**src/rtl/gpc_pc_pkg.sv**
```systemverilog
// Shared types and helpers for the fetch-stage program counter.
// Holds the FSM state encoding, the redirect-source encoding and the alignment mask helper.
package gpc_pc_pkg;

    typedef enum logic [1:0] {
        ST_BOOT = 2'd0,
        ST_RUN  = 2'd1,
        ST_HALT = 2'd2
    } pc_state_e;

    typedef enum logic [1:0] {
        SRC_NONE = 2'd0,
        SRC_SEQ  = 2'd1,
        SRC_BR   = 2'd2,
        SRC_TRAP = 2'd3
    } redir_src_e;

    // Mask with the low 'bits' bits set (e.g. bits=2 -> 'b11); callers truncate to their width.
    function automatic logic [63:0] align_mask(input int unsigned bits);
        align_mask = (64'd1 << bits) - 64'd1;
    endfunction

endpackage

```
**src/rtl/pc_next_sel.sv**
```systemverilog
// Combinational next-pc selection: trap > branch > sequential > hold.
// Optional feature macro PC_MISALIGN_CHK_EN: misaligned branch targets are diverted to
// trap_target and flagged; without it, the low alignment bits of targets are cleared on load.
module pc_next_sel
    import gpc_pc_pkg::*;
#(
    parameter int unsigned WIDTH       = 32,
    parameter int unsigned INSTR_BYTES = 4,
    parameter int unsigned ALIGN_BITS  = 2
) (
    input  logic [WIDTH-1:0] pc,
    input  logic             fire,
    input  logic             trap_req,
    input  logic [WIDTH-1:0] trap_target,
    input  logic             br_req,
    input  logic [WIDTH-1:0] br_target,
    output logic [WIDTH-1:0] next_pc,
    output logic             redirect,
    output logic             misalign_hit
);

    localparam logic [WIDTH-1:0] LOW_MASK = WIDTH'(align_mask(ALIGN_BITS));
    localparam logic [WIDTH-1:0] PC_INC   = WIDTH'(INSTR_BYTES);

    redir_src_e src_s;

    // Fixed-priority choice of where the next pc comes from.
    always_comb begin
        src_s = SRC_NONE;
        if (trap_req) begin
            src_s = SRC_TRAP;
        end else if (br_req) begin
            src_s = SRC_BR;
        end else if (fire) begin
            src_s = SRC_SEQ;
        end else begin
            src_s = SRC_NONE;
        end
    end

    // Build the next pc for the chosen source; the increment wraps modulo 2^WIDTH.
    always_comb begin
        next_pc      = pc;
        redirect     = 1'b0;
        misalign_hit = 1'b0;
        case (src_s)
`ifdef PC_MISALIGN_CHK_EN
            SRC_TRAP: begin
                next_pc  = trap_target;
                redirect = 1'b1;
            end
            SRC_BR: begin
                redirect = 1'b1;
                if ((br_target & LOW_MASK) != {WIDTH{1'b0}}) begin
                    next_pc      = trap_target;
                    misalign_hit = 1'b1;
                end else begin
                    next_pc = br_target;
                end
            end
`else
            SRC_TRAP: begin
                next_pc  = trap_target & ~LOW_MASK;
                redirect = 1'b1;
            end
            SRC_BR: begin
                next_pc  = br_target & ~LOW_MASK;
                redirect = 1'b1;
            end
`endif
            SRC_SEQ: begin
                next_pc = pc + PC_INC;
            end
            default: begin
                next_pc = pc;
            end
        endcase
    end

endmodule

```
**src/rtl/pc_unit.sv**
```systemverilog
// Fetch-stage program counter: BOOT/RUN/HALT state machine plus output registers.
// Optional feature macro PC_MISALIGN_CHK_EN enables misaligned-branch trapping (see pc_next_sel).
module pc_unit
    import gpc_pc_pkg::*;
#(
    parameter int unsigned       WIDTH       = 32,
    parameter logic [WIDTH-1:0]  START_ADDR  = 32'h8000_0000,
    parameter int unsigned       INSTR_BYTES = 4,
    parameter int unsigned       ALIGN_BITS  = 2
) (
    input  logic             clk,
    input  logic             rst,
    input  logic             pc_ready,
    input  logic             br_valid,
    input  logic [WIDTH-1:0] br_target,
    input  logic             trap_valid,
    input  logic [WIDTH-1:0] trap_target,
    input  logic             halt_req,
    input  logic             resume,
    output logic             pc_valid,
    output logic [WIDTH-1:0] pc,
    output logic             flush,
    output logic             misalign
);

    pc_state_e        state_r;
    pc_state_e        state_nxt_s;
    logic [WIDTH-1:0] pc_r;
    logic             pc_valid_r;
    logic             flush_r;
    logic             misalign_r;
    logic             fire_s;
    logic             trap_req_s;
    logic             br_req_s;
    logic [WIDTH-1:0] next_pc_s;
    logic             redirect_s;
    logic             misalign_hit_s;

    // Handshake and request qualification: branches only in RUN, traps in RUN or HALT.
    always_comb begin
        fire_s     = pc_valid_r & pc_ready;
        trap_req_s = trap_valid & (state_r != ST_BOOT);
        br_req_s   = br_valid & (state_r == ST_RUN);
    end

    pc_next_sel #(
        .WIDTH       (WIDTH),
        .INSTR_BYTES (INSTR_BYTES),
        .ALIGN_BITS  (ALIGN_BITS)
    ) u_next_sel (
        .pc           (pc_r),
        .fire         (fire_s),
        .trap_req     (trap_req_s),
        .trap_target  (trap_target),
        .br_req       (br_req_s),
        .br_target    (br_target),
        .next_pc      (next_pc_s),
        .redirect     (redirect_s),
        .misalign_hit (misalign_hit_s)
    );

    // Next-state logic: a trap always lands in RUN and swallows a same-cycle halt request.
    always_comb begin
        state_nxt_s = state_r;
        case (state_r)
            ST_BOOT: begin
                state_nxt_s = ST_RUN;
            end
            ST_RUN: begin
                if (trap_valid) begin
                    state_nxt_s = ST_RUN;
                end else if (halt_req) begin
                    state_nxt_s = ST_HALT;
                end else begin
                    state_nxt_s = ST_RUN;
                end
            end
            ST_HALT: begin
                if (trap_valid || resume) begin
                    state_nxt_s = ST_RUN;
                end else begin
                    state_nxt_s = ST_HALT;
                end
            end
            default: begin
                state_nxt_s = ST_BOOT;
            end
        endcase
    end

    // State and output registers with synchronous active-low reset.
    always_ff @(posedge clk) begin
        if (!rst) begin
            state_r    <= ST_BOOT;
            pc_r       <= START_ADDR;
            pc_valid_r <= 1'b0;
            flush_r    <= 1'b0;
            misalign_r <= 1'b0;
        end else begin
            state_r    <= state_nxt_s;
            pc_r       <= next_pc_s;
            pc_valid_r <= (state_nxt_s == ST_RUN);
            flush_r    <= redirect_s;
            misalign_r <= misalign_hit_s;
        end
    end

    assign pc       = pc_r;
    assign pc_valid = pc_valid_r;
    assign flush    = flush_r;
    assign misalign = misalign_r;

endmodule
```
**config.mk**
```make
export PLATFORM = ihp-sg13g2
export DESIGN_NAME = pc_unit
export DESIGN_NICKNAME = d
export VERILOG_FILES = /design/src/rtl/gpc_pc_pkg.sv /design/src/rtl/pc_next_sel.sv /design/src/rtl/pc_unit.sv
export SDC_FILE = /design/constraint.sdc
export NUM_CORES = 1
export LEC_CHECK = 0
export ABC_AREA = 1
export BUFFER_PORTS_ARGS = -buffer_cell sg13g2_buf_4
export CAP_MARGIN = 20
export CORE_ASPECT_RATIO = 1.75
export CORE_MARGIN = 25
export CORE_UTILIZATION = 24
export DETAILED_ROUTE_END_ITERATION = 10
export MAX_ROUTING_LAYER = Metal4
export PLACE_DENSITY_LB_ADDON = 0.25
export SLEW_MARGIN = 30
export SYNTH_ARGS = -nofsm -noshare
export SYNTH_HDL_FRONTEND = slang
export SYNTH_SLANG_ARGS = --single-unit
```
**constraint.sdc**
```tcl
create_clock -name clk -period 2 [get_ports clk]
set_input_delay 0.4 -clock clk [delete_from_list [all_inputs] [get_ports clk]]
set_output_delay 0.4 -clock clk [all_outputs]
set_load 0.01 [all_outputs]
```
==> results of run 1 <==
## stage by stage
step | cells | power [mW]
2_1_floorplan | 316 | 1.193
3_3_place_gp | 449 | 1.432
3_5_place_dp | 449 | 1.436
4_1_cts | 477 | 1.999
5_1_grt | 479 | 2.079
6_report | 479 | 1.978
## logic make-up after synthesis
group	share of synthesized area, %
compound gates	24.51
other cells	0.3728
simple gates	23.16
buf+inv	10.44
flops	41.52
## where the power goes
group / switching [mW] / internal (mW)
logic: 0.196 / 0.207
registers: 0.0372 / 0.984
clock network: 0.212 / 0.340
## Yosys cell counts
master	instances	area [µm²]
nand4_1	5	54.43
nand2_1	35	254.0
a21oi_1	15	136.1
tielo	1	7.258
inv_2	1	7.258
nor3_2	5	81.65
nor2_1	22	159.7
and3_1	1	12.70
o21ai_1	11	99.79
nand2b_1	7	63.50
buf_1	18	130.6
nand2_2	1	10.89
nor2_2	1	10.89
a22oi_1	6	65.09
nand3_1	27	244.9
tiehi	1	7.258
a221oi_1	45	653.2
inv_1	45	244.9
nor3_1	1	9.072
dfrbpq_1	33	1617
buf_8	1	23.59
## tightest hold or removal path: cells and delay by family (launching register included)
kind / cells / cell delay, ns
DFF: 1 / 0.19
AOI/OAI and AO/OA: 1 / 0.06
buffers and inverters: 1 / 0.05
## layer usage
| layer | track usage (%) | share of wire (%) | up-vias |
|---|---|---|---|
| Metal1 | - | - | 1395 |
| Metal2 | 14.79 | 55 | 1110 |
| Metal3 | 8.298 | 44 | 45 |
| Metal4 | 0 | 1.5 | 0 |
| Metal5 | - | 0 | - |
## final timing paths
path         slack (ns)                 from  cells after the start                   to
max               -0.21   pc[3]$_SDFFE_PN0P_                     19  pc[31]$_SDFFE_PN1P_
max reg2reg       -0.21   pc[3]$_SDFFE_PN0P_                     19  pc[31]$_SDFFE_PN1P_
min                0.34  pc[18]$_SDFFE_PN0P_                      2  pc[18]$_SDFFE_PN0P_
min reg2reg        0.34  pc[18]$_SDFFE_PN0P_                      2  pc[18]$_SDFFE_PN0P_
## cell type report
class	instances	area, µm²	area share [%]
Clock buffer	9	212.3	3.387
Clock inverter	7	38.10	0.6080
Inverter	46	263.1	4.198
Multi-Input combinational cell	182	1885	30.08
Sequential cell	33	1624	25.91
Tie cell	36	261.3	4.169
Timing Repair Buffer	166	1983	31.64
## cell usage in the layout, fill, tap and decap left out, types with 5 or more instances in the layout
master and instances:
a221oi_1 45, buf_8 12, nand4_1 5, inv_1 46, inv_2 7, o21ai_1 11, tiehi 33, nand2b_1 7
buf_2 6, nand2_1 30, buf_4 99, nor2_1 19, dfrbpq_1 29, nand3_1 27, a22oi_1 6, nand2_2 6
nor3_2 5, buf_1 58, a21oi_1 15
## sequential cells by signal, indices dropped and copies added, names as in the netlist
signal / cells
pc: 30
state_r: 2
flush: 1
## timing repair
item                                   4_1_cts  5_1_grt
pin swaps                                    1        4
hold buffers                                 0        0
setup buffers                               12        7
endpoints found under the hold margin        0        0
setup endpoints to repair                    8       14
gates resized for setup                      8        9
==> impl_metrics.yaml, run 1 <==
worst_setup_path:
  crit_chain: "nand2_2 -> nor3_2 -> nand4_1 -> nor3_2 -> nand4_1 -> nor3_2 -> buf_2 -> nand4_1 -> buf_2 -> nor3_2 -> nand4_1 -> nor3_2 -> buf_8 -> nand3_1 -> nand2b_1 -> nand3_1 -> nand2_1 -> nand2_1 -> nand2_1"
  crit_path_max_fanout: 3
  max_stage_delay_ns: 0.19
  worstSetupEndpointType: "register"
  critPathRequiredTime_ns: 2.06
  timing_worst_setup_path_type: "reg2reg"
  critPathLaunchType: "register"
  worstPathBufferInverterCount: 3
  cpMostUsedCell: "nor3_2"
  critPathSlowestCell: "dfrbpq_2"
  arrival_ns: 2.27
  critPathTopFamily: "simple AND/OR/NAND/NOR gates"
global_route:
  track_usage_pct: 7.752
  grt_pass1_vias: 2702
  grt_overflow: 0
  grt_max_degree: 9
  grt_pass1_wl_um: 19040
  antenna_found_initial: 0
outcome:
  violations: "negative setup slack"
  status: "complete, but fails checks"
drt:
  wl_metal3_um: 5492
  drt-total-wl_um: 12620
  dr_wl_metal4_um: 195
  drtPass1Iterations: 4
  via_per_inst: 5.324
  routedLengthmetal2_um: 6928
  drc: 0
  routed-via-count: 2550
  wl_per_cell_um: 26.34
  first_iter_violations: 107
  antenna_left: 0
clocking:
  cts_tree: "built"
  worst_setup_hold_path_clk_slew_ns: 0.03
  clk_path_buf_depth: 2
  clk_latency_ns: 0.18
  cts_buffers: 9
  cts.sinks: 33
  htree_levels: 3
  root_buffer: "buf_8"
sta:
  tns_ns: -1.115
  slew_violations: 0
  skew_ns: 0.002332
  fmax_ghz: 0.4525
  period_needed_ns: 2.210
  finalHoldViolCount: 0
  rsz0062_at_grt: "yes"
  worstMarginPinSlew_ns: 0.2053
  setup_viol: 8
  layout_setup_ws_ns: -0.2098
  hold_ws_ns: 0.3408
  slew_headroom_pct: 91.81
  drv_fanout: 0
  fin_crit_sh_pct: 110.5
synthesis:
  syn_inst: 282
  ys_seq_elements: 33
  synth_area_per_cell_um2: 13.81
  ys_warn_count: 1
  ys_types: 21
  ys_seq_area_share_pct: 41.52
  syn_area_mm2: 0.003894
floorplan:
  die_h_um: 218.5
  core_mm2: 0.01589
  num_rows: 44
  die_w_um: 146.3
  initial_core_util_pct: 24.51
  die_area_mm2: 0.03196
  io_pins: 106
  tap_cells: 0
layout:
  fin_nets: 545
  n_antenna_cell: 0
  area_delta_synth_final_pct: 60.95
  nFillCells: 1065
  fin_util_pct: 39.45
  final_area_mm2: 0.006267
  drive_gt1_share_pct: 29.85
placed_design:
  dpl_cell_area_mm2: 0.005828
  routabilityCongestion: 0.6930
  portBuffers: 98
  hpwl_um: 10660
  dp_slack_ns: -0.1912
run:
  cap_viol_max_count: 0
min_path:
  hold_class: "reg2reg"
power:
  vdd_drop_max_v: 0.002680
  power.leakage_nw: 634.0
  powerDensity_mw_per_mm2: 315.6
No activity file was read; power rests on OpenSTA's default activity.
==> inputs of run 2 (changes only) <==
--- a/config.mk
+++ b/config.mk
@@ -13,7 +13,7 @@
 export CORE_UTILIZATION = 24
 export DETAILED_ROUTE_END_ITERATION = 10
 export MAX_ROUTING_LAYER = Metal4
-export PLACE_DENSITY_LB_ADDON = 0.25
+export PLACE_DENSITY = 0.48
 export SLEW_MARGIN = 30
 export SYNTH_ARGS = -nofsm -noshare
 export SYNTH_HDL_FRONTEND = slang
==> run 2 against run 1 <==
  * The flow still finishes with violations (negative setup slack)
  * Sequential power hardly changed
  * Worst hold slack worse by 0.0025 ns
  * Clock-buffer cell count unchanged
  * First-iteration DRC count shrank 7.5%
  * Critical endpoint is now pc[30]$_SDFFE_PN0P_
==> impl_metrics.yaml, run 2 (same netlist as run 1, synthesis figures left out) <==
worst_setup_path:
  r2r_slack_ns: -0.13
  cp.depth: 18
  max_stage_delay_ns: 0.18
  crit_chain: "nand2_2 -> nor3_2 -> nand4_1 -> buf_2 -> nor3_2 -> nand4_1 -> nor3_2 -> nand4_1 -> buf_2 -> nor3_2 -> nand4_1 -> nor3_2 -> buf_8 -> buf_8 -> nand2_1 -> nand2b_1 -> nand3_1 -> a21oi_1"
  critPathRequiredTime_ns: 2.05
  worstPathBufferInverterCount: 4
  cpMostUsedCell: "nor3_2"
  arrival_ns: 2.19
  r2r_end: "pc[30]$_SDFFE_PN0P_"
  r2r_start: "pc[3]$_SDFFE_PN0P_"
  crit_path_end: "pc[30]$_SDFFE_PN0P_"
  worst_r2r_path_depth: 18
  critPathTopFamily: "simple AND/OR/NAND/NOR gates"
  crit_start: "pc[3]$_SDFFE_PN0P_"
  critPathSlowestCell: "dfrbpq_2"
  worstSetupEndpointType: "register"
  critPathLaunchType: "register"
  crit_path_max_fanout: 3
  timing_worst_setup_path_type: "reg2reg"
drt:
  wl_per_cell_um: 27.11
  routedLengthmetal2_um: 7164
  routed-via-count: 2497
  drc: 0
  antenna_left: 0
  via_per_inst: 5.313
  wl_metal3_um: 5464
  drtPass1Iterations: 4
  dr_wl_metal4_um: 112
  drt-total-wl_um: 12740
  first_iter_violations: 99
sta:
  rsz0062_at_grt: "yes"
  fmax_ghz: 0.4688
  setup_viol: 7
  drv_fanout: 0
  layout_setup_ws_ns: -0.1331
  period_needed_ns: 2.133
  skew_ns: 0.002430
  slew_violations: 0
  worstMarginPinSlew_ns: 0.3569
  finalHoldViolCount: 0
  slew_headroom_pct: 85.77
  fin_crit_sh_pct: 106.7
  tns_ns: -0.7558
run:
  cap_viol_max_count: 0
layout:
  nFillCells: 1099
  final_common_cell: "buf_4"
  area_delta_synth_final_pct: 57.69
  fin_util_pct: 38.65
  mostFrequentLayoutCells: "buf_4, buf_1, inv_1"
  drive_gt1_share_pct: 27.02
  n_antenna_cell: 0
  fin_nets: 536
  largest_reg_flops: 30
clocking:
  cts.sinks: 33
  htree_levels: 3
  root_buffer: "buf_8"
  worst_setup_hold_path_clk_slew_ns: 0.03
  cts_tree: "built"
  cts_buffers: 9
  clk_path_buf_depth: 2
  cts-hold-fix-buffers: 0
  clk_latency_ns: 0.18
floorplan:
  io_pins: 106
  die_area_mm2: 0.03196
  initial_core_util_pct: 24.51
  die_w_um: 146.3
  core_mm2: 0.01589
  die_h_um: 218.5
  tap_cells: 0
  num_rows: 44
global_route:
  grt.metal4_usage_pct: 0
  grt_max_degree: 9
  grt_overflow: 0
  use_metal3_pct: 8.287
  busiest_layer: "Metal2"
  grt_pass1_vias: 2658
  grt_pass1_wl_um: 19080
  antenna_found_initial: 0
  grt_use_metal2_pct: 14.88
  track_usage_pct: 7.774
placed_design:
  routabilityCongestion: 0.6699
  hpwl_um: 10850
  dp_slack_ns: -0.2370
  portBuffers: 98
power:
  vdd_drop_max_v: 0.003825
  power.leakage_nw: 633.3
  powerDensity_mw_per_mm2: 321.9
min_path:
  hold_class: "reg2reg"
  holdPathStages: 2
outcome:
  status: "complete, but fails checks"
  violations: "negative setup slack"
## run 2: changes by cell type in the layout (fill, tap and decap cells not counted), sizes merged
cell,change
buf,-9
## run 2: how the worst min path moves through the flow
stage | startpoint | endpoint
floorplan | state_r[1]$_SDFF_PN0_ | state_r[1]$_SDFF_PN0_
global placement | pc[26]$_SDFFE_PN0P_ | pc[26]$_SDFFE_PN0P_
detailed placement | pc[26]$_SDFFE_PN0P_ | pc[26]$_SDFFE_PN0P_
CTS | pc[26]$_SDFFE_PN0P_ | pc[26]$_SDFFE_PN0P_
global route | pc[26]$_SDFFE_PN0P_ | pc[26]$_SDFFE_PN0P_
finish | pc[26]$_SDFFE_PN0P_ | pc[26]$_SDFFE_PN0P_
## run 2: what timing repair did
item	4_1_cts	5_1_grt
hold endpoints to repair	0	0
pin swaps	0	1
resized for setup	2	1
setup buffers	3	2
setup endpoints to repair	8	10
## run 2: area by class of cell
type / count / area [µm²] / area share (%)
Sequential cell: 33 / 1624 / 26.45
Inverter: 46 / 254.0 / 4.137
Tie cell: 36 / 261.3 / 4.255
Clock buffer: 9 / 212.3 / 3.457
Multi-Input combinational cell: 182 / 1860 / 30.29
Clock inverter: 7 / 38.10 / 0.6206
Timing Repair Buffer: 157 / 1891 / 30.79
## run 2: stage by stage
stage / instance area, µm² / cells / power [mW] / hold slack [ns]
final: 6140 / 470 / 1.976 / 0.3383
after floorplan: 4150 / 316 / 1.193 / 0.3171
after detailed placement: 5815 / 449 / 1.437 / 0.3335
after global placement: 5815 / 449 / 1.435 / 0.3329
after CTS: 6122 / 468 / 2.001 / 0.3421
after global routing: 6140 / 470 / 2.073 / 0.3708
## run 2: worst register-to-register path: stages (launching register included)
cell,delay [ns]
dfrbpq_2,0.18
nand2_2,0.06
nor3_2,0.11
nand4_1,0.11
buf_2,0.11
nor3_2,0.09
nand4_1,0.15
nor3_2,0.14
nand4_1,0.15
buf_2,0.12
nor3_2,0.08
nand4_1,0.15
nor3_2,0.12
buf_8,0.11
buf_8,0.07
nand2_1,0.07
nand2b_1,0.05
nand3_1,0.07
a21oi_1,0.07
## run 2: power by group
| part | total (mW) | internal [mW] | switching (mW) |
|---|---|---|---|
| combinational | 0.401 | 0.203 | 0.198 |
| clock | 0.555 | 0.340 | 0.214 |
| sequential | 1.02 | 0.984 | 0.0357 |
| total | 1.98 | 1.53 | 0.448 |
## run 2: layer usage
layer	vias to the layer above	part of all wire (%)
Metal5	-	0
Metal4	0	0.88
Metal3	23	43
Metal2	1092	56
Metal1	1382	-
==> inputs of run 3 (changes only) <==
--- a/config.mk
+++ b/config.mk
@@ -9,7 +9,7 @@
 export BUFFER_PORTS_ARGS = -buffer_cell sg13g2_buf_4
 export CAP_MARGIN = 20
 export CORE_ASPECT_RATIO = 1.75
-export CORE_MARGIN = 25
+export CORE_MARGIN = 22
 export CORE_UTILIZATION = 24
 export DETAILED_ROUTE_END_ITERATION = 10
 export MAX_ROUTING_LAYER = Metal4
==> run 3 against run 2 <==
  * The flow still finishes with violations (negative setup slack)
  * Combinational power is essentially flat
  * Worst hold slack better by 0.0035 ns
  * Sequential power barely moved
  * Clock-buffer cell count did not move
  * Global-route usage increased by 0.22 points
  * Wire length fell by 3.0%
  * Critical path depth grew 2
  * Clock power fell by 1%
  * Die area fell by 6.7%
  * Critical endpoint is now pc[31]$_SDFFE_PN1P_
  * Largest cell class unchanged
==> impl_metrics.yaml, run 3 (same netlist as run 1, synthesis figures left out) <==
outcome:
  status: "complete, but fails checks"
  violations: "negative setup slack"
clocking:
  cts_tree: "built"
  clk_latency_ns: 0.17
  htree_levels: 3
  root_buffer: "buf_8"
  cts_buffers: 9
  cts.sinks: 33
  cts-hold-fix-buffers: 0
  worst_setup_hold_path_clk_slew_ns: 0.03
  clk_path_buf_depth: 2
worst_setup_path:
  critPathLaunchType: "register"
  timing_worst_setup_path_type: "reg2reg"
  worstPathBufferInverterCount: 5
  crit_chain: "nand2_2 -> nor3_2 -> nand4_1 -> buf_2 -> nor3_2 -> nand4_1 -> nor3_2 -> nand4_1 -> buf_2 -> nor3_2 -> nand4_1 -> buf_2 -> nor3_2 -> buf_8 -> buf_8 -> nand4_1 -> nand3_1 -> nand2_1 -> nand2_1 -> nand2_1"
  max_stage_delay_ns: 0.18
  worstSetupEndpointType: "register"
  crit_path_max_fanout: 3
  critPathRequiredTime_ns: 2.05
  critPathSlowestCell: "dfrbpq_2"
  arrival_ns: 2.19
  critPathTopFamily: "simple AND/OR/NAND/NOR gates"
drt:
  wl_per_cell_um: 26.09
  wl_metal3_um: 5132
  drtPass1Iterations: 4
  first_iter_violations: 108
  top_layer_used: "Metal4"
  routed-via-count: 2536
  routedLengthmetal2_um: 7080
  via_per_inst: 5.350
  drt-total-wl_um: 12370
  drc: 0
  dr_wl_metal4_um: 153
  antenna_left: 0
layout:
  drive_gt1_share_pct: 29.32
  mostFrequentLayoutCells: "buf_4, buf_1, inv_1"
  fin_nets: 540
  nFillCells: 1051
  final_common_cell: "buf_4"
  largest_reg_flops: 30
  final_area_mm2: 0.006196
  area_delta_synth_final_pct: 59.13
  n_antenna_cell: 0
  fin_util_pct: 38.81
floorplan:
  io_pins: 106
  die_w_um: 140.3
  num_rows: 44
  die_area_mm2: 0.02981
  tap_cells: 0
  core_mm2: 0.01597
  initial_core_util_pct: 24.39
  die_h_um: 212.5
power:
  vdd_drop_max_v: 0.003823
  share_comb_of_total_power_pct: 20.4
  power_frac_clock_pct: 27.8
  switching_power_uw: 442.4
  power.leakage_nw: 646.2
  sw_frac_of_total_pct: 22.41
  powerDensity_mw_per_mm2: 318.5
  power.internal_mw: 1.531
  pwr-share-seq_pct: 51.8
sta:
  fmax_ghz: 0.4673
  skew_ns: 0.002214
  finalHoldViolCount: 0
  slew_violations: 0
  fin_crit_sh_pct: 107.0
  drv_fanout: 0
  slew_headroom_pct: 89.07
  layout_setup_ws_ns: -0.1402
  rsz0062_at_grt: "yes"
  setup_viol: 7
  period_needed_ns: 2.140
  worstMarginPinSlew_ns: 0.2742
placed_design:
  dpl_cell_area_mm2: 0.005828
  hpwl_um: 10440
  portBuffers: 98
  routabilityCongestion: 0.6811
global_route:
  antenna_found_initial: 0
  grt_max_degree: 9
  grt_overflow: 0
  grt_pass1_vias: 2647
  grt_pass1_wl_um: 18550
  track_usage_pct: 7.993
run:
  cap_viol_max_count: 0
min_path:
  hold_class: "reg2reg"
run 3: power by group through the flow:
| stage | clock network, mW | logic (mW) | registers [mW] |
|---|---|---|---|
| final | 0.548 | 0.403 | 1.02 |
| after global routing | 0.594 | 0.452 | 1.03 |
| after CTS | 0.568 | 0.411 | 1.02 |
| after detailed placement | 0 | 0.408 | 1.03 |
| after global placement | 0 | 0.406 | 1.03 |
| after floorplan | 0 | 0.159 | 1.03 |
run 3: layer usage:
metal	global-route usage, %	vias to the layer above
Metal1	-	1396
Metal2	15.54	1104
Metal3	8.335	36
Metal4	0	0
Metal5	-	-
run 3: worst reg2reg max path: cells and delay by family, from the launching register on:
kind          cells  stage delay [ns]
simple gates     15             1.33
buf+inv           5             0.51
flops             1             0.18
run 3: path summary, 6_finish.rpt:
path	start	to	slack (ns)	depth (start not counted)
worst max-delay path	pc[3]$_SDFFE_PN0P_	pc[31]$_SDFFE_PN1P_	-0.14	20
worst min-delay path	pc[18]$_SDFFE_PN0P_	pc[18]$_SDFFE_PN0P_	0.34	2
worst max register to register	pc[3]$_SDFFE_PN0P_	pc[31]$_SDFFE_PN1P_	-0.14	20
worst min register to register	pc[18]$_SDFFE_PN0P_	pc[18]$_SDFFE_PN0P_	0.34	2
run 3: repair_timing:
item	4_1_cts	5_1_grt
pin swaps	0	3
resized for setup	7	4
setup endpoints to repair	8	10
setup buffers	3	5
cloned	0	0
run 3: layout make-up:
type | instances | area [µm²] | area share (%)
Timing Repair Buffer | 161 | 1929 | 31.13
Multi-Input combinational cell | 182 | 1871 | 30.19
Sequential cell | 33 | 1624 | 26.21
Inverter | 46 | 261.3 | 4.217
Tie cell | 36 | 261.3 | 4.217
Clock buffer | 9 | 212.3 | 3.426
Clock inverter | 7 | 38.10 | 0.6149
run 3: per-stage QoR:
stage,instances,setup WS [ns],total power [mW],hold WS (ns),TNS [ns]
4_1_cts,469,-0.1465,2.001,0.3453,-0.8852
3_3_place_gp,450,-0.1927,1.434,0.3324,-1.117
2_1_floorplan,316,-0.07244,1.193,0.3171,-0.1333
6_report,474,-0.1402,1.974,0.3418,-0.7508
5_1_grt,474,-0.3647,2.075,0.3688,-2.580
3_5_place_dp,450,-0.1933,1.437,0.3358,-1.116
